**config.mk**
```make
export PLATFORM = asap7
export DESIGN_NAME = drone_cmd_sequencer
export DESIGN_NICKNAME = d
export VERILOG_FILES = /design/src/rtl/drone_cmd_pkg.sv /design/src/rtl/drone_tick_div.sv /design/src/rtl/drone_cmd_sequencer.sv
export SDC_FILE = /design/constraint.sdc
export NUM_CORES = 1
export LEC_CHECK = 0
export BUFFER_PORTS_ARGS = -buffer_cell BUFx2_ASAP7_75t_R
export CORE_MARGIN = 1.5
export CORE_UTILIZATION = 45
export CORNER = TC
export DETAILED_ROUTE_END_ITERATION = 7
export GPL_ROUTABILITY_DRIVEN = 0
export PLACE_DENSITY = 0.65
export SETUP_SLACK_MARGIN = 15.0
export SYNTH_ARGS = -nofsm -noshare
export SYNTH_HDL_FRONTEND = slang
export SYNTH_SLANG_ARGS = --single-unit
export TNS_END_PERCENT = 100
```
**constraint.sdc**
```tcl
# times in ps, capacitances in fF
create_clock -name clk -period 460 [get_ports clk]
set_input_delay 69 -clock clk [delete_from_list [all_inputs] [get_ports clk]]
set_output_delay 69 -clock clk [all_outputs]
set_load 0.5 [all_outputs]
```
**src/rtl/drone_cmd_pkg.sv**
```systemverilog
// Shared command codes, state encoding and setpoint width for the flight-command sequencer.
package drone_cmd_pkg;

    localparam int SP_W = 16;

    localparam logic [7:0] CMD_DISARM  = 8'h00;
    localparam logic [7:0] CMD_TAKEOFF = 8'h01;
    localparam logic [7:0] CMD_LAND    = 8'h02;
    localparam logic [7:0] CMD_FWD     = 8'h03;
    localparam logic [7:0] CMD_BACK    = 8'h04;
    localparam logic [7:0] CMD_LEFT    = 8'h05;
    localparam logic [7:0] CMD_RIGHT   = 8'h06;
    localparam logic [7:0] CMD_HOVER   = 8'h07;
    localparam logic [7:0] CMD_ESTOP   = 8'hFF;

    typedef enum logic [2:0] {
        S_DISARMED = 3'd0,
        S_TAKEOFF  = 3'd1,
        S_HOVER    = 3'd2,
        S_MANEUVER = 3'd3,
        S_LANDING  = 3'd4,
        S_ESTOP    = 3'd5
    } state_t;

    // Motors are enabled in every state between takeoff and touchdown.
    function automatic logic is_powered(input state_t s);
        return (s == S_TAKEOFF) || (s == S_HOVER) || (s == S_MANEUVER) || (s == S_LANDING);
    endfunction

endpackage

```
**src/rtl/drone_tick_div.sv**
```systemverilog
// Prescaler: counts enabled cycles and emits a one-cycle tick every DIV of them.
module drone_tick_div #(
    parameter int DIV = 8
) (
    input  logic clk,
    input  logic rst,
    input  logic i_en,
    input  logic i_clr,
    output logic o_tick
);

    localparam int W = (DIV > 1) ? $clog2(DIV) : 1;
    localparam logic [W-1:0] LAST = W'(DIV - 1);

    logic [W-1:0] r_cnt;

    // Clear has priority so a restart lands on count 0 at the same edge.
    always_ff @(posedge clk) begin
        if (rst || i_clr) begin
            r_cnt <= '0;
        end else if (i_en) begin
            r_cnt <= (r_cnt == LAST) ? '0 : r_cnt + W'(1);
        end
    end

    assign o_tick = i_en && (r_cnt == LAST);

endmodule

```
**src/rtl/drone_cmd_sequencer.sv**
```systemverilog
// Flight-command sequencer: decodes UART command bytes, runs the flight FSM,
// ramps throttle, strobes setpoints to the PID stage and lands on link loss.
module drone_cmd_sequencer
    import drone_cmd_pkg::*;
#(
    parameter logic [SP_W-1:0]        HOVER_THR    = 16'd600,
    parameter logic [SP_W-1:0]        RAMP_STEP    = 16'd4,
    parameter int                     RAMP_DIV     = 50000,
    parameter logic signed [SP_W-1:0] TILT_SP      = 16'sd100,
    parameter int                     PID_TICK_DIV = 50000,
    parameter int                     TIMEOUT_CYC  = 25000000
) (
    input  logic                   clk,
    input  logic                   rst,
    input  logic                   rx_valid,
    input  logic [7:0]             rx_data,
    output logic [SP_W-1:0]        throttle_sp,
    output logic signed [SP_W-1:0] pitch_sp,
    output logic signed [SP_W-1:0] roll_sp,
    output logic                   armed,
    output logic                   sp_valid,
    output logic [2:0]             state,
    output logic                   failsafe,
    output logic                   cmd_err
);

    localparam int TO_W = (TIMEOUT_CYC > 1) ? $clog2(TIMEOUT_CYC) : 1;
    localparam logic [TO_W-1:0] TO_LAST = TO_W'(TIMEOUT_CYC - 1);

    state_t                 r_state;
    logic [SP_W-1:0]        r_thr;
    logic signed [SP_W-1:0] r_pitch, r_roll;
    logic                   r_armed, r_sp_valid, r_fs, r_cmd_err;
    logic [TO_W-1:0]        r_to_cnt;

    state_t                 w_nxt_state;
    logic [SP_W-1:0]        w_nxt_thr;
    logic signed [SP_W-1:0] w_nxt_pitch, w_nxt_roll;
    logic                   w_nxt_fs, w_err;
    logic                   w_ramp_tick, w_pid_tick, w_airborne, w_expire;
    logic [SP_W:0]          w_thr_up, w_thr_dn;

    assign w_airborne = (r_state == S_TAKEOFF) || (r_state == S_HOVER) || (r_state == S_MANEUVER);
    assign w_expire   = w_airborne && !rx_valid && (r_to_cnt == TO_LAST);
    assign w_thr_up   = {1'b0, r_thr} + {1'b0, RAMP_STEP};
    assign w_thr_dn   = {1'b0, r_thr} - {1'b0, RAMP_STEP};

    drone_tick_div #(.DIV(RAMP_DIV)) u_ramp_div (
        .clk    (clk),
        .rst    (rst),
        .i_en   ((r_state == S_TAKEOFF) || (r_state == S_LANDING)),
        .i_clr  (w_nxt_state != r_state),
        .o_tick (w_ramp_tick)
    );

    drone_tick_div #(.DIV(PID_TICK_DIV)) u_pid_div (
        .clk    (clk),
        .rst    (rst),
        .i_en   (r_armed),
        .i_clr  (!r_armed),
        .o_tick (w_pid_tick)
    );

    // Commands are resolved first; ramp ticks and link timeout only act when
    // the command left the state unchanged.
    always_comb begin
        w_nxt_state = r_state;
        w_nxt_thr   = r_thr;
        w_nxt_pitch = r_pitch;
        w_nxt_roll  = r_roll;
        w_nxt_fs    = r_fs;
        w_err       = 1'b0;
        if (rx_valid) begin
            if (rx_data == CMD_ESTOP) begin
                w_nxt_state = S_ESTOP;
                w_nxt_thr   = '0;
                w_nxt_pitch = '0;
                w_nxt_roll  = '0;
            end else begin
                case (r_state)
                    S_DISARMED: begin
                        if (rx_data == CMD_TAKEOFF) begin
                            w_nxt_state = S_TAKEOFF;
                            w_nxt_thr   = '0;
                            w_nxt_fs    = 1'b0;
                        end else if (rx_data != CMD_DISARM) begin
                            w_err = 1'b1;
                        end
                    end
                    S_TAKEOFF: begin
                        if (rx_data == CMD_LAND || rx_data == CMD_DISARM) begin
                            w_nxt_state = S_LANDING;
                        end else begin
                            w_err = 1'b1;
                        end
                    end
                    S_HOVER, S_MANEUVER: begin
                        case (rx_data)
                            CMD_DISARM, CMD_LAND: begin
                                w_nxt_state = S_LANDING;
                                w_nxt_pitch = '0;
                                w_nxt_roll  = '0;
                            end
                            CMD_FWD:   begin w_nxt_state = S_MANEUVER; w_nxt_pitch = TILT_SP;  w_nxt_roll = '0;       end
                            CMD_BACK:  begin w_nxt_state = S_MANEUVER; w_nxt_pitch = -TILT_SP; w_nxt_roll = '0;       end
                            CMD_LEFT:  begin w_nxt_state = S_MANEUVER; w_nxt_pitch = '0;       w_nxt_roll = -TILT_SP; end
                            CMD_RIGHT: begin w_nxt_state = S_MANEUVER; w_nxt_pitch = '0;       w_nxt_roll = TILT_SP;  end
                            CMD_HOVER: begin w_nxt_state = S_HOVER;    w_nxt_pitch = '0;       w_nxt_roll = '0;       end
                            default:   w_err = 1'b1;
                        endcase
                    end
                    S_ESTOP: begin
                        if (rx_data == CMD_DISARM) begin
                            w_nxt_state = S_DISARMED;
                        end else begin
                            w_err = 1'b1;
                        end
                    end
                    default: w_err = 1'b1;
                endcase
            end
        end
        if (w_nxt_state == r_state) begin
            if (w_expire) begin
                w_nxt_state = S_LANDING;
                w_nxt_fs    = 1'b1;
                w_nxt_pitch = '0;
                w_nxt_roll  = '0;
            end else if (w_ramp_tick && r_state == S_TAKEOFF) begin
                if (w_thr_up >= {1'b0, HOVER_THR}) begin
                    w_nxt_thr   = HOVER_THR;
                    w_nxt_state = S_HOVER;
                end else begin
                    w_nxt_thr = w_thr_up[SP_W-1:0];
                end
            end else if (w_ramp_tick && r_state == S_LANDING) begin
                if (w_thr_dn[SP_W] || w_thr_dn == '0) begin
                    w_nxt_thr   = '0;
                    w_nxt_state = S_DISARMED;
                end else begin
                    w_nxt_thr = w_thr_dn[SP_W-1:0];
                end
            end
        end
    end

    always_ff @(posedge clk) begin
        if (rst) begin
            r_state    <= S_DISARMED;
            r_thr      <= '0;
            r_pitch    <= '0;
            r_roll     <= '0;
            r_armed    <= 1'b0;
            r_sp_valid <= 1'b0;
            r_fs       <= 1'b0;
            r_cmd_err  <= 1'b0;
        end else begin
            r_state    <= w_nxt_state;
            r_thr      <= w_nxt_thr;
            r_pitch    <= w_nxt_pitch;
            r_roll     <= w_nxt_roll;
            r_armed    <= is_powered(w_nxt_state);
            r_sp_valid <= w_pid_tick && is_powered(w_nxt_state);
            r_fs       <= w_nxt_fs;
            r_cmd_err  <= w_err;
        end
    end

    // Any received byte proves the link is alive, even an illegal one.
    always_ff @(posedge clk) begin
        if (rst || rx_valid || !w_airborne || w_expire) begin
            r_to_cnt <= '0;
        end else begin
            r_to_cnt <= r_to_cnt + TO_W'(1);
        end
    end

    assign throttle_sp = r_thr;
    assign pitch_sp    = r_pitch;
    assign roll_sp     = r_roll;
    assign armed       = r_armed;
    assign sp_valid    = r_sp_valid;
    assign state       = r_state;
    assign failsafe    = r_fs;
    assign cmd_err     = r_cmd_err;

endmodule

```
**asap7_excerpts/config.mk**
```make
# Some lines of asap7/config.mk
# The design's config.mk overrides what is set with ?=.
export DONT_USE_CELLS          = *x1p*_ASAP7* *xp*_ASAP7*
export DONT_USE_CELLS          += SDF* ICG*
export IO_PLACER_H             ?= M4
export IO_PLACER_V             ?= M5
export MIN_ROUTING_LAYER       ?= M2
export MIN_CLK_ROUTING_LAYER   ?= M4
export MAX_ROUTING_LAYER       ?= M7
```
**asap7_excerpts/tech.lef**
```lef
# Some lines of asap7/lef/asap7_tech_1x_201209.lef
LAYER M2
  TYPE ROUTING ;
  DIRECTION HORIZONTAL ;
  WIDTH 0.018 ;
  PITCH 0.045 0.036 ;
END M2
LAYER M3
  TYPE ROUTING ;
  DIRECTION VERTICAL ;
  PITCH 0.036 ;
  WIDTH 0.018 ;
END M3
LAYER M4
  TYPE ROUTING ;
  DIRECTION HORIZONTAL ;
  PITCH 0.048 ;
  WIDTH 0.024 ;
END M4
LAYER M5
  TYPE ROUTING ;
  DIRECTION VERTICAL ;
  PITCH 0.048 ;
  WIDTH 0.024 ;
END M5
LAYER M6
  TYPE ROUTING ;
  DIRECTION HORIZONTAL ;
  PITCH 0.064 ;
  WIDTH 0.032 ;
END M6
LAYER M7
  TYPE ROUTING ;
  DIRECTION VERTICAL ;
  PITCH 0.064 ;
  WIDTH 0.032 ;
  TYPE ROUTING ;
  DIRECTION VERTICAL ;
END M7
# Some lines of asap7/lef/asap7sc7p5t_28_R_1x_220121a.lef
SITE asap7sc7p5t
  CLASS CORE ;
  SIZE 0.054 BY 0.270 ;
END asap7sc7p5t
```
**asap7_excerpts/setRC.tcl**
```tcl
# Some lines of asap7/setRC.tcl
# Resistance in kohm and capacitance in fF, per um of wire. Final timing uses extracted values instead.
set_layer_rc -layer M2 -resistance 4.62311E-02 -capacitance 1.84542E-01
set_layer_rc -layer M3 -resistance 3.63251E-02 -capacitance 1.53955E-01
set_layer_rc -layer M4 -resistance 2.03083E-02 -capacitance 1.89434E-01
set_layer_rc -layer M5 -resistance 1.93005E-02 -capacitance 1.71593E-01
set_layer_rc -layer M6 -resistance 1.18619E-02 -capacitance 1.76146E-01
set_layer_rc -layer M7 -resistance 1.25311E-02 -capacitance 1.47030E-01
set_wire_rc -signal -resistance 3.23151E-02 -capacitance 1.73323E-01
set_wire_rc -clock -resistance 5.13971E-02 -capacitance 1.44549E-01
```
**asap7_excerpts/cells.lib**
```liberty
/* Excerpt of the cell library that the flow read, with its values unchanged. It holds, for a
   selection of cell families, the type with the most total area after synthesis of the first run.
   Some cells of the worst setup path after layout of the first run are included. Some of that
   path's arcs have their delay table, with only the index points near the path's slews and loads.
   Where several tables fit an arc's edges, the slowest sets its delay; tables that set no delay on
   this path are left out. Units and nominal conditions, the same in each file, are given once.
   Other cells, attributes and tables are omitted. */
/* asap7/lib/NLDM/asap7sc7p5t_AO_RVT_TT_nldm_211120.lib.gz */
library (asap7sc7p5t_AO_RVT_TT_nldm_211120) {
  delay_model : table_lookup;
  capacitive_load_unit (1,ff);
  leakage_power_unit : "1pW";
  time_unit : "1ps";
  voltage_unit : "1V";
  nom_temperature : 25;
  nom_voltage : 0.7;
  operating_conditions (PVT_0P7V_25C) {
    process : 1;
    temperature : 25;
    voltage : 0.7;
  }
  lu_table_template (delay_template_7x7_x1) {
    variable_1 : input_net_transition;
    variable_2 : total_output_net_capacitance;
  }
  cell (AO21x1_ASAP7_75t_R) {
    area : 0.08748;
    pin (Y) {
      direction : output;
      function : "(A1 * A2) + (B)";
      max_capacitance : 46.08;
      timing () {
        related_pin : "A2";
        timing_sense : positive_unate;
        timing_type : combinational;
        cell_rise (delay_template_7x7_x1) {
          index_1 ("20, 40, 80");
          index_2 ("0.72, 1.44");
          values ( \
            "21.2231, 24.5057", \
            "25.2341, 28.6033", \
            "30.7877, 34.2057" \
          );
        }
      }
    }
    pin (A1) {
      direction : input;
      capacitance : 0.556025;
    }
    pin (A2) {
      direction : input;
      capacitance : 0.57002;
    }
    pin (B) {
      direction : input;
      capacitance : 0.570737;
    }
  }
}
/* asap7/lib/NLDM/asap7sc7p5t_OA_RVT_TT_nldm_211120.lib.gz */
library (asap7sc7p5t_OA_RVT_TT_nldm_211120) {
  lu_table_template (delay_template_7x7_x1) {
    variable_1 : input_net_transition;
    variable_2 : total_output_net_capacitance;
  }
  cell (OA211x2_ASAP7_75t_R) {
    area : 0.11664;
    pin (Y) {
      direction : output;
      function : "(A1 * B * C) + (A2 * B * C)";
      max_capacitance : 92.16;
      timing () {
        related_pin : "A2";
        timing_sense : positive_unate;
        timing_type : combinational;
        cell_rise (delay_template_7x7_x1) {
          index_1 ("10, 20, 40");
          index_2 ("1.44, 2.88, 5.76");
          values ( \
            "26.9436, 31.0814, 37.9788", \
            "29.9906, 34.1595, 41.0495", \
            "35.6082, 39.7212, 46.6285" \
          );
        }
      }
    }
    pin (A1) {
      direction : input;
      capacitance : 0.488092;
    }
    pin (A2) {
      direction : input;
      capacitance : 0.516908;
    }
    pin (B) {
      direction : input;
      capacitance : 0.393812;
    }
    pin (C) {
      direction : input;
      capacitance : 0.404454;
    }
  }
  cell (OAI21x1_ASAP7_75t_R) {
    area : 0.11664;
    leakage_power () {
      value : 140.085;
    }
    pin (Y) {
      direction : output;
      function : "(!A1 * !A2) + (!B)";
      max_capacitance : 46.08;
    }
    pin (A1) {
      direction : input;
      capacitance : 1.1124;
    }
    pin (A2) {
      direction : input;
      capacitance : 0.952497;
    }
    pin (B) {
      direction : input;
      capacitance : 1.25069;
    }
  }
}
/* asap7/lib/NLDM/asap7sc7p5t_SEQ_RVT_TT_nldm_220123.lib */
library (asap7sc7p5t_SEQ_RVT_TT_nldm_220123) {
  lu_table_template (delay_template_7x7) {
    variable_1 : input_net_transition;
    variable_2 : total_output_net_capacitance;
  }
  cell (DFFHQNx1_ASAP7_75t_R) {
    area : 0.2916;
    leakage_power () {
      value : 229.737;
    }
    pin (QN) {
      direction : output;
      function : "IQN";
      max_capacitance : 46.08;
      timing () {
        related_pin : "CLK";
        timing_sense : non_unate;
        timing_type : rising_edge;
        cell_rise (delay_template_7x7) {
          index_1 ("20, 40");
          index_2 ("1.44, 2.88");
          values ( \
            "56.7494, 64.6866", \
            "62.1524, 70.0953" \
          );
        }
      }
    }
    pin (CLK) {
      direction : input;
      capacitance : 0.474736;
    }
    pin (D) {
      direction : input;
      capacitance : 0.558822;
    }
    ff (IQN,IQNN) {
      clocked_on : "CLK";
      next_state : "!D";
    }
  }
}
/* asap7/lib/NLDM/asap7sc7p5t_SIMPLE_RVT_TT_nldm_211120.lib.gz */
library (asap7sc7p5t_SIMPLE_RVT_TT_nldm_211120) {
  lu_table_template (delay_template_7x7_x1) {
    variable_1 : input_net_transition;
    variable_2 : total_output_net_capacitance;
  }
  cell (AND3x1_ASAP7_75t_R) {
    area : 0.08748;
    leakage_power () {
      value : 100.76;
    }
    pin (Y) {
      direction : output;
      function : "(A * B * C)";
      max_capacitance : 46.08;
    }
    pin (A) {
      direction : input;
      capacitance : 0.589755;
    }
    pin (B) {
      direction : input;
      capacitance : 0.553015;
    }
    pin (C) {
      direction : input;
      capacitance : 0.55229;
    }
  }
  cell (AND5x1_ASAP7_75t_R) {
    area : 0.11664;
    pin (Y) {
      direction : output;
      function : "(A * B * C * D * E)";
      max_capacitance : 368.64;
      timing () {
        related_pin : "C";
        timing_sense : positive_unate;
        timing_type : combinational;
        cell_rise (delay_template_7x7_x1) {
          index_1 ("20, 40, 80, 160");
          index_2 ("5.76, 11.52");
          values ( \
            "62.0912, 85.6268", \
            "65.6967, 89.2544", \
            "71.9429, 95.6734", \
            "81.0108, 104.961" \
          );
        }
      }
    }
    pin (A) {
      direction : input;
      capacitance : 0.515454;
    }
    pin (B) {
      direction : input;
      capacitance : 0.467662;
    }
    pin (C) {
      direction : input;
      capacitance : 0.466734;
    }
    pin (D) {
      direction : input;
      capacitance : 0.468173;
    }
    pin (E) {
      direction : input;
      capacitance : 0.505024;
    }
  }
  cell (OR5x1_ASAP7_75t_R) {
    area : 0.11664;
    pin (Y) {
      direction : output;
      function : "(A) + (B) + (C) + (D) + (E)";
      max_capacitance : 46.08;
      timing () {
        related_pin : "E";
        timing_sense : positive_unate;
        timing_type : combinational;
        cell_fall (delay_template_7x7_x1) {
          index_1 ("5, 10, 20");
          index_2 ("5.76, 11.52, 23.04");
          values ( \
            "69.0952, 89.6148, 127.793", \
            "70.1981, 90.7104, 128.885", \
            "72.0801, 92.6114, 130.787" \
          );
        }
      }
    }
    pin (A) {
      direction : input;
      capacitance : 0.516661;
    }
    pin (B) {
      direction : input;
      capacitance : 0.469667;
    }
    pin (C) {
      direction : input;
      capacitance : 0.468006;
    }
    pin (D) {
      direction : input;
      capacitance : 0.468636;
    }
    pin (E) {
      direction : input;
      capacitance : 0.505944;
    }
  }
  cell (XNOR2x2_ASAP7_75t_R) {
    area : 0.16038;
    pin (Y) {
      direction : output;
      function : "(A * B) + (!A * !B)";
      max_capacitance : 92.16;
      timing () {
        related_pin : "B";
        timing_sense : negative_unate;
        timing_type : combinational;
        when : "!A";
        cell_fall (delay_template_7x7_x1) {
          index_1 ("10, 20, 40");
          index_2 ("1.44, 2.88, 5.76");
          values ( \
            "35.6131, 39.2336, 45.1802", \
            "38.2382, 41.883, 47.8217", \
            "42.1618, 45.8018, 51.7357" \
          );
        }
      }
    }
    pin (A) {
      direction : input;
      capacitance : 0.972655;
    }
    pin (B) {
      direction : input;
      capacitance : 0.940348;
    }
  }
}
```
; Cells and area after synthesis of the first run, for the excerpt's cell types
[synth_cells_by_type]
columns = lib_cell, n, total_area_um2
row1 = DFFHQNx1, 112, 32.659
row2 = AND3x1, 61, 5.336
row3 = OAI21x1, 44, 5.132
row4 = XNOR2x2, 14, 2.245
row5 = AO21x1, 25, 2.187
row6 = OA211x2, 12, 1.400
row7 = AND5x1, 10, 1.166
row8 = OR5x1, 8, 0.933
row9 = other types (27), 396, 34.977
row10 = total, 682, 86.037

; Cell delays on the worst setup path of the routed design of the first run
; Extracted parasitics: loads include the wires, and delays are computed at the effective capacitance, not at the whole load.
[layout_path_start]
path_type = register to register
launch_clk_at_ps = 70.1
[layout_arcs]
columns = lib_cell, arc, edges, wire_delay_in_ps, input_slew_ps, fanout, load_cap_fF, cell_delay_ps, out_arrival_ps
row1 = DFFHQNx1, CLK -> QN, rise -> rise, 0.0, 35.7, 2, 1.47, 61.1, 131.2
row2 = AND5x1, D -> Y, rise -> rise, 0.2, 24.9, 8, 6.10, 64.6, 196.0
row3 = AND5x1, C -> Y, rise -> rise, 1.6, 64.3, 1, 1.23, 50.9, 248.5
row4 = XNOR2x2, B -> Y, rise -> fall, 0.2, 21.4, 4, 2.60, 41.3, 290.0
row5 = AND4x1, B -> Y, fall -> fall, 0.3, 16.3, 1, 0.61, 18.4, 308.6
row6 = OR5x1, E -> Y, fall -> fall, 0.0, 7.9, 11, 9.31, 81.2, 389.9
row7 = NOR2x1, B -> Y, fall -> rise, 2.1, 79.4, 5, 4.22, 43.1, 435.1
row8 = AO21x1, A2 -> Y, rise -> rise, 0.7, 57.7, 1, 0.70, 27.6, 463.3
row9 = OA211x2, A2 -> Y, rise -> rise, 0.1, 11.9, 1, 0.74, 25.5, 488.9
[layout_path_end]
arrival_ps = 489.0
t_required_ps = 517.2
setup_slack_ps = 28.2

==> results of run 1 <==
==> metal layers <==
layer	vias up	part of all wire, %
M3	241	53
M4	58	5.5
M6	0	0
M5	0	2.7
M1	2480	-
M7	-	0
M2	3275	39
==> cell families (layout without fill, tap and decap cells) <==
logic type | count (synthesis) | in the layout | share of synthesized area, %
buf+inv | 116 | 187 | 7.46
simple gates | 302 | 302 | 32.8
xor+xnor | 28 | 28 | 5.22
compound gates | 124 | 124 | 16.6
flops | 112 | 112 | 38.0
==> sequential cells by signal, indices dropped and copies added (netlist names), 3 cells and up <==
name / count
r_to_cnt: 25
pitch_sp: 16
roll_sp: 16
throttle_sp: 16
u_pid_div.r_cnt: 16
u_ramp_div.r_cnt: 16
state: 3
==> Yosys cell counts, types with 13 or more instances <==
library cell  instances
DFFHQNx1            112
INVx1                85
AND3x1               61
OAI21x1              44
NAND2x1              43
OR3x1                39
AND2x2               31
NOR2x1               30
AO21x1               25
OR2x2                25
BUFx2                22
AND4x1               21
OA21x2               16
OR4x1                14
XNOR2x2              14
XOR2x2               14
AND4x2               13
AOI21x1              13
==> through the flow <==
step	area, µm²	instances
after global placement	92.9	837
after detailed placement	92.9	837
after CTS	95.5	853
after global routing	95.5	853
after floorplan	86.0	682
final	95.5	853
==> where the power goes <==
part | total, µW | leakage (µW) | switching (µW) | internal [µW]
registers | 286 | 0.0245 | 0.237 | 286
logic | 14.4 | 0.0708 | 9.44 | 4.90
clock network | 166 | 0.00243 | 110 | 56.3
total | 467 | 0.0977 | 120 | 347
==> path summary, 6_finish.rpt <==
kind,from,end,cells after the start
min,rx_data[0],roll_sp[2]$_SDFF_PP0_,3
min reg2reg,pitch_sp[13]$_SDFF_PP0_,pitch_sp[13]$_SDFF_PP0_,1
max,throttle_sp[5]$_SDFF_PP0_,throttle_sp[11]$_SDFF_PP0_,8
max reg2reg,throttle_sp[5]$_SDFF_PP0_,throttle_sp[11]$_SDFF_PP0_,8
==> area by class of cell <==
class | instances | area (µm²)
clock buffers | 10 | 1.12
clock inverters | 6 | 1.44
fillers | 973 | 90.4
inverters | 85 | 3.73
multi-input cells | 454 | 47.0
flip-flops and latches | 112 | 32.7
well taps | 100 | 2.92
repair buffers | 86 | 6.63
==> repair_timing <==
item / 4_1_cts / 5_1_grt
setup endpoints to repair: 0 / 1
hold buffers: 0 / 0
gates resized for setup: 0 / 2
==> worst max-delay path, cell delays in order (launching register included) <==
cell and delay (ps):
DFFHQNx1 61, AND5x1 65, AND5x1 51, XNOR2x2 41
AND4x1 18, OR5x1 81, NOR2x1 43, AO21x1 28
OA211x2 26
==> impl_metrics.json, run 1 <==
{
  "status": "finished clean",
  "arrival_ps": 489,
  "postCtsSetupRepairBufs": 0,
  "h-tree-depth": 3,
  "startpoint_type": "register",
  "avgSynthCellArea_um2": 0.126,
  "yosysTopAreaCell": "DFFHQNx1",
  "vias_per_cell": 7.10,
  "synth_top_area_share_pct": 38.0,
  "period_share_pct": 93.9,
  "tns_ps": 0,
  "wl_m4_um": 90,
  "initial_core_util_pct": 46.3,
  "drv_cap": 0,
  "rsz0062_at_grt": "no",
  "overflow": 0,
  "rows": 50,
  "antenna_cells": 0,
  "slew_headroom_pct": 64.8,
  "finalWirelength_um": 1640,
  "clock_latency_ps": 71,
  "m2_usage_pct": 14.7,
  "dpl.hpwl_um": 1270,
  "root_buffer": "BUFx4",
  "p_leak_uw": 0.0977,
  "first_pass_iters": 3,
  "fmax_mhz": 2320,
  "grt_pass1_vias": 5808,
  "clock_sinks": 112,
  "grt_pass1_wl_um": 2680,
  "synthTopCellsByArea": "DFFHQNx1, AND3x1, OAI21x1, NAND2x1, INVx1",
  "min_path_type": "in2reg",
  "dr_wl_m3_um": 871,
  "fp.dieW_um": 16.8,
  "tightestPinTransition_ps": 112,
  "layout_commonest_cell": "DFFHQNx1",
  "wl_m2_um": 632,
  "grt_max_degree": 22,
  "track_usage_pct": 7.02,
  "cts_buffers": 9,
  "synth-main-ff-cell": "DFFHQNx1",
  "peakVddDrop_mv": 2.25,
  "async_flop_share_pct": 0,
  "finish.utilization_pct": 51.4,
  "yosysUniqueCellTypes": 35,
  "yosysSeqAreaShare_pct": 38.0,
  "ioPinCount": 66,
  "final_cell_mix": "DFFHQNx1, INVx1, BUFx2",
  "yosysWarnings": 1,
  "fin_ws_ps": 28.2,
  "required_ps": 517,
  "syn_to_final_growth_pct": 11.0,
  "synth_seq_cells": 112,
  "crit_type": "reg2reg",
  "crit_path_max_fanout": 11,
  "setup_viol": 0,
  "fin_crit_ps": 432,
  "netlist_area_um2": 86.0,
  "power.total_uw": 467,
  "die-height_um": 16.8,
  "cts_max_path_buffers": 2,
  "report.final.slew_viol_count": 0,
  "ant_nets": 0,
  "grt_busiest_layer": "M3",
  "fin_nets": 759,
  "grt_use_m3_pct": 15.5,
  "first_iter_violations": 100,
  "port_buffers": 65,
  "hold_viol": 0,
  "drc": 0,
  "core_area_um2": 186,
  "rrSetupSlack_ps": 28,
  "layout-drive-gt1-share_pct": 31.2,
  "syn_nets": 693,
  "wl_per_cell_um": 1.92,
  "dp_slack_ps": 6.83,
  "fin_skew_ps": 6.12,
  "whs_ps": 39.0,
  "p_per_area_mw_per_mm2": 4890,
  "clkTransAtPathRegs_ps": 36,
  "syn_inst": 682,
  "m4_usage_pct": 1.79,
  "via_count": 6054,
  "cts_tree": "done",
  "dieArea_um2": 283,
  "cp-end-kind": "register"
}
(Power assumes the default switching activity.)
==> inputs of run 2 (changes only) <==
==> constraint.sdc (replaced) <==
# times in ps, capacitances in fF
create_clock -name clk -period 470 [get_ports clk]
set_input_delay 70.5 -clock clk [delete_from_list [all_inputs] [get_ports clk]]
set_output_delay 70.5 -clock clk [all_outputs]
set_load 0.5 [all_outputs]
==> run 2 against run 1 <==
- critical path type unchanged
- total power decreased by 2.6%
- combinational power decreased by 7%
- flip-flop and latch count unchanged
- first-iteration DRC count increased by 82%
- count of clock-buffer cells in the layout decreased by 1
- setup slack improved by 3.1 ps
- global-route usage about the same
- non-clock buffer count decreased by 5
- clock skew increased by 1.3 ps
- critical path depth unchanged
- die area unchanged
- wire length decreased by 1.3%
- critical endpoint unchanged
==> impl_metrics.json, run 2 (same netlist as run 1, synthesis figures left out) <==
{
  "placedCellCount": 832,
  "fillers": 990,
  "required_ps": 527,
  "overflow": 0,
  "dieArea_um2": 283,
  "cp-end-kind": "register",
  "via_count": 6033,
  "whs_ps": 36.8,
  "fin_cells": 848,
  "track_usage_pct": 7.01,
  "ctsHoldBuffers": 0,
  "drc": 0,
  "wl_m2_um": 633,
  "clock_sinks": 112,
  "slew_headroom_pct": 48.3,
  "clkPwrFrac_pct": 35.5,
  "rrSetupSlack_ps": 31,
  "fmax_mhz": 2280,
  "die-height_um": 16.8,
  "p_per_area_mw_per_mm2": 4790,
  "syn_to_final_growth_pct": 10.3,
  "seqPwrFrac_pct": 61.6,
  "dpl.hpwl_um": 1250,
  "cts_tree": "done",
  "grt_pass1_vias": 5719,
  "worst-r2r-cell-count": 8,
  "port_buffers": 65,
  "drv_cap": 0,
  "first_pass_iters": 4,
  "dr_wl_m3_um": 840,
  "intPower_uw": 332,
  "core_area_um2": 186,
  "cts_buffers": 9,
  "power.total_uw": 454,
  "layout_commonest_cell": "DFFHQNx1",
  "timing.rr.start": "throttle_sp[5]$_SDFF_PP0_",
  "pwr-share-comb_pct": 3.0,
  "grt_max_degree": 31,
  "fp.dieW_um": 16.8,
  "hold-path-endpoint": "roll_sp[2]$_SDFF_PP0_",
  "tightestPinTransition_ps": 166,
  "netSwitchingFraction_pct": 26.8,
  "crit_path_max_incr_delay_ps": 82,
  "vias_per_cell": 7.11,
  "antenna_cells": 0,
  "wl_m4_um": 87,
  "fin_nets": 754,
  "path_cells": "AND5x1 > AND5x1 > XNOR2x2 > AND4x1 > OR5x1 > NOR2x1 > AO21x1 > OA211x2",
  "rows": 50,
  "p_leak_uw": 0.0967,
  "fin_crit_ps": 439,
  "finish.utilization_pct": 51.0,
  "final_cell_mix": "DFFHQNx1, INVx1, BUFx2",
  "root_buffer": "BUFx4",
  "first_iter_violations": 182,
  "crit_top_cell": "AND5x1",
  "r2r_end": "throttle_sp[11]$_SDFF_PP0_",
  "largest_reg_flops": 25,
  "worstHoldStart": "rx_data[0]",
  "arrival_ps": 496,
  "clock_latency_ps": 72,
  "clkTransAtPathRegs_ps": 38,
  "rsz0062_at_grt": "no",
  "top_register": "r_to_cnt",
  "power_switching_uw": 122,
  "ant_nets": 0,
  "cts_max_path_buffers": 2,
  "finalWirelength_um": 1620,
  "setup_viol": 0,
  "tns_ps": 0,
  "fin_skew_ps": 7.39,
  "crit_path_max_fanout": 11,
  "crit_type": "reg2reg",
  "report.final.slew_viol_count": 0,
  "slowest_stage": "OR5x1",
  "hold-path-cell-count": 3,
  "min_path_type": "in2reg",
  "peakVddDrop_mv": 1.78,
  "period_share_pct": 93.4,
  "hold_viol": 0,
  "h-tree-depth": 3,
  "grt_pass1_wl_um": 2670,
  "status": "finished clean",
  "initial_core_util_pct": 46.3,
  "ioPinCount": 66,
  "startpoint_type": "register",
  "wl_per_cell_um": 1.91,
  "layout-drive-gt1-share_pct": 30.6
}
[run 2: cell types whose count changed in the layout (fill, tap and decap cells not counted), sizes merged]
cell / delta
BUF: -6
INV: +1
[run 2: how the worst max path moves through the flow]
stage	endpoint	start	depth (start not counted)	slack, ps
2_1_floorplan	u_ramp_div.r_cnt[12]$_SDFFE_PP0P_	throttle_sp[2]$_SDFF_PP0_	10	31
3_3_place_gp	throttle_sp[4]$_SDFF_PP0_	rx_data[7]	10	17
3_5_place_dp	throttle_sp[4]$_SDFF_PP0_	rx_data[7]	10	12
4_1_cts	throttle_sp[7]$_SDFF_PP0_	state[2]$_SDFF_PP0_	9	28
5_1_grt	u_ramp_div.r_cnt[15]$_SDFFE_PP0P_	state[0]$_SDFF_PP0_	8	21
6_report	throttle_sp[11]$_SDFF_PP0_	throttle_sp[5]$_SDFF_PP0_	8	31
[run 2: final cells by class]
cell class | count | area [µm²] | share of cell area, %
multi-input combinational | 454 | 47.0 | 49.5
clock inverter | 7 | 1.53 | 1.61
tap | 100 | 2.92 | 3.07
inverter | 85 | 3.72 | 3.92
timing repair buffer | 81 | 6.14 | 6.47
sequential | 112 | 32.7 | 34.4
clock buffer | 9 | 0.919 | 0.968
[run 2: what timing repair did]
action / in CTS / in global routing
resized for setup: 0 / 1
endpoints found under the setup margin: 0 / 1
setup buffers: 0 / 0
[run 2: metrics by stage]
stage | setup slack (ps) | instance area [µm²]
after floorplan | 30.9 | 86.0
after global placement | 17.3 | 92.4
after detailed placement | 12.3 | 92.4
after CTS | 28.3 | 94.8
after global routing | 20.7 | 94.9
final | 31.2 | 94.9
[run 2: per-layer routing]
metal,part of all wire (%),global-route usage (%),up-vias
M1,-,-,2470
M3,52,14.7,253
M4,5.4,1.49,69
M2,39,15.3,3241
M7,0,0,-
M5,3.5,2.37,0
M6,0,0,0
[run 2: critical path: cells and delay by family (launching register included)]
| kind | cells | cell delay, ps |
|---|---|---|
| compound gates | 2 | 54 |
| simple gates | 5 | 262 |
| xor+xnor | 1 | 42 |
| flops | 1 | 62 |
[run 2: power by group through the flow]
stage	sequential, µW	clock (µW)	combinational [µW]
global route	280	172	14.1
CTS	280	163	13.5
detailed placement	293	0	13.5
global placement	293	0	13.3
finish	280	161	13.4
floorplan	293	0	11.4
==> inputs of run 3 (changes only) <==
--- a/config.mk
+++ b/config.mk
@@ -6,6 +6,7 @@
 export NUM_CORES = 1
 export LEC_CHECK = 0
 export BUFFER_PORTS_ARGS = -buffer_cell BUFx2_ASAP7_75t_R
+export CORE_ASPECT_RATIO = 0.6
 export CORE_MARGIN = 1.5
 export CORE_UTILIZATION = 45
 export CORNER = TC
==> run 3 against run 2 <==
- via count increased by 2.6%
- largest power group unchanged
- flip-flop and latch count did not move
- register-to-register slack better by 4 ps
- setup slack better by 4.2 ps
- global-route usage about the same
- critical path depth unchanged
- fmax is 0.96% higher
- critical endpoint is now throttle_sp[5]$_SDFF_PP0_
- count of clock-buffer cells in the layout is 2 higher
- sequential share of layout area is 0.31 points higher
- clock power grew 4%
==> impl_metrics.json, run 3 (same netlist as run 1, synthesis figures left out) <==
{
  "wl_m2_um": 764,
  "fin_nets": 754,
  "clkTransAtPathRegs_ps": 32,
  "grt_pass1_vias": 5555,
  "required_ps": 527,
  "port_buffers": 65,
  "p_per_area_mw_per_mm2": 4910,
  "layout_commonest_cell": "DFFHQNx1",
  "fp.dieW_um": 20.9,
  "overflow": 0,
  "root_buffer": "BUFx4",
  "critPathTopFamily": "simple AND/OR/NAND/NOR gates",
  "first_pass_iters": 6,
  "wl_per_cell_um": 2.03,
  "report.final.slew_viol_count": 0,
  "path_cells": "AND5x1 > AND5x1 > XNOR2x2 > AND4x1 > OR5x1 > NOR2x1 > OA21x2 > OA31x2",
  "initial_core_util_pct": 45.9,
  "rows": 39,
  "setup_viol": 0,
  "ctsHoldBuffers": 0,
  "startpoint_type": "register",
  "placedCellCount": 810,
  "first_iter_violations": 205,
  "fin_crit_ps": 435,
  "die-height_um": 13.7,
  "crit_top_cell": "AND5x1",
  "p_leak_uw": 0.0971,
  "track_usage_pct": 7.04,
  "antenna_cells": 0,
  "clock_sinks": 112,
  "fmax_mhz": 2300,
  "period_share_pct": 92.5,
  "min_path_type": "in2reg",
  "cp-end-kind": "register",
  "cts_tree": "done",
  "slew_headroom_pct": 50.5,
  "postCtsSetupRepairBufs": 0,
  "grt_pass1_wl_um": 2700,
  "via_count": 6188,
  "crit_path_max_incr_delay_ps": 81,
  "crit_type": "reg2reg",
  "cp_num_buf_inv": 0,
  "grt_max_degree": 31,
  "core_area_um2": 188,
  "rrSetupSlack_ps": 35,
  "clock_latency_ps": 71,
  "final_cell_area_um2": 94.0,
  "cts_max_path_buffers": 2,
  "vias_per_cell": 7.50,
  "postPlaceCellArea_um2": 91.8,
  "hold_viol": 0,
  "top_register": "r_to_cnt",
  "dieArea_um2": 286,
  "rsz0062_at_grt": "no",
  "ioPinCount": 66,
  "finalWirelength_um": 1670,
  "dpl.hpwl_um": 1270,
  "dr_wl_m3_um": 715,
  "final_cell_mix": "DFFHQNx1, INVx1, BUFx2",
  "arrival_ps": 492,
  "layout-drive-gt1-share_pct": 30.4,
  "largest_reg_flops": 25,
  "slowest_stage": "OR5x1",
  "power.total_uw": 461,
  "fin_skew_ps": 7.08,
  "crit_path_max_fanout": 11,
  "h-tree-depth": 3,
  "syn_to_final_growth_pct": 9.22,
  "ant_nets": 0,
  "fin_cells": 825,
  "status": "finished clean",
  "drc": 0,
  "wl_m4_um": 154,
  "tns_ps": 0,
  "tightestPinTransition_ps": 158,
  "peakVddDrop_mv": 1.75,
  "cts_resized": 0,
  "cts_buffers": 9,
  "drv_cap": 0
}
run 3: final timing paths:
check,start,to,cells after the start
worst max-delay path,throttle_sp[6]$_SDFF_PP0_,throttle_sp[5]$_SDFF_PP0_,8
worst min-delay path,rst,failsafe$_SDFF_PP0_,2
worst max register to register,throttle_sp[6]$_SDFF_PP0_,throttle_sp[5]$_SDFF_PP0_,8
worst min register to register,roll_sp[10]$_SDFF_PP0_,roll_sp[10]$_SDFF_PP0_,1
run 3: where the power goes:
group          switching (µW)  internal [µW]  total (µW)
logic                    9.19           4.35        13.6
registers               0.169            280         280
clock network            97.5           70.1         168
total                     107            354         461
run 3: layer usage:
metal | track usage, % | share of wire [%]
M2 | 17.9 | 46
M4 | 2.49 | 9.2
M6 | 0 | 0
M5 | 1.73 | 2.3
M7 | 0 | 0
M3 | 12.4 | 43
run 3: final cells by class:
class / count / area, µm²
flip-flops and latches: 112 / 32.7
fillers: 960 / 93.7
well taps: 78 / 2.27
repair buffers: 81 / 6.20
multi-input cells: 454 / 47.0
inverters: 85 / 3.72
clock buffers: 11 / 1.56
clock inverters: 4 / 0.598
run 3: per-stage QoR:
step	setup WS, ps	hold WS, ps	util [%]
finish	35.4	40.1	50.1
global route	25.8	39.4	50.1
CTS	41.8	38.7	50.1
detailed placement	25.7	52.2	48.9
global placement	29.1	51.9	48.9
floorplan	30.9	50.1	-
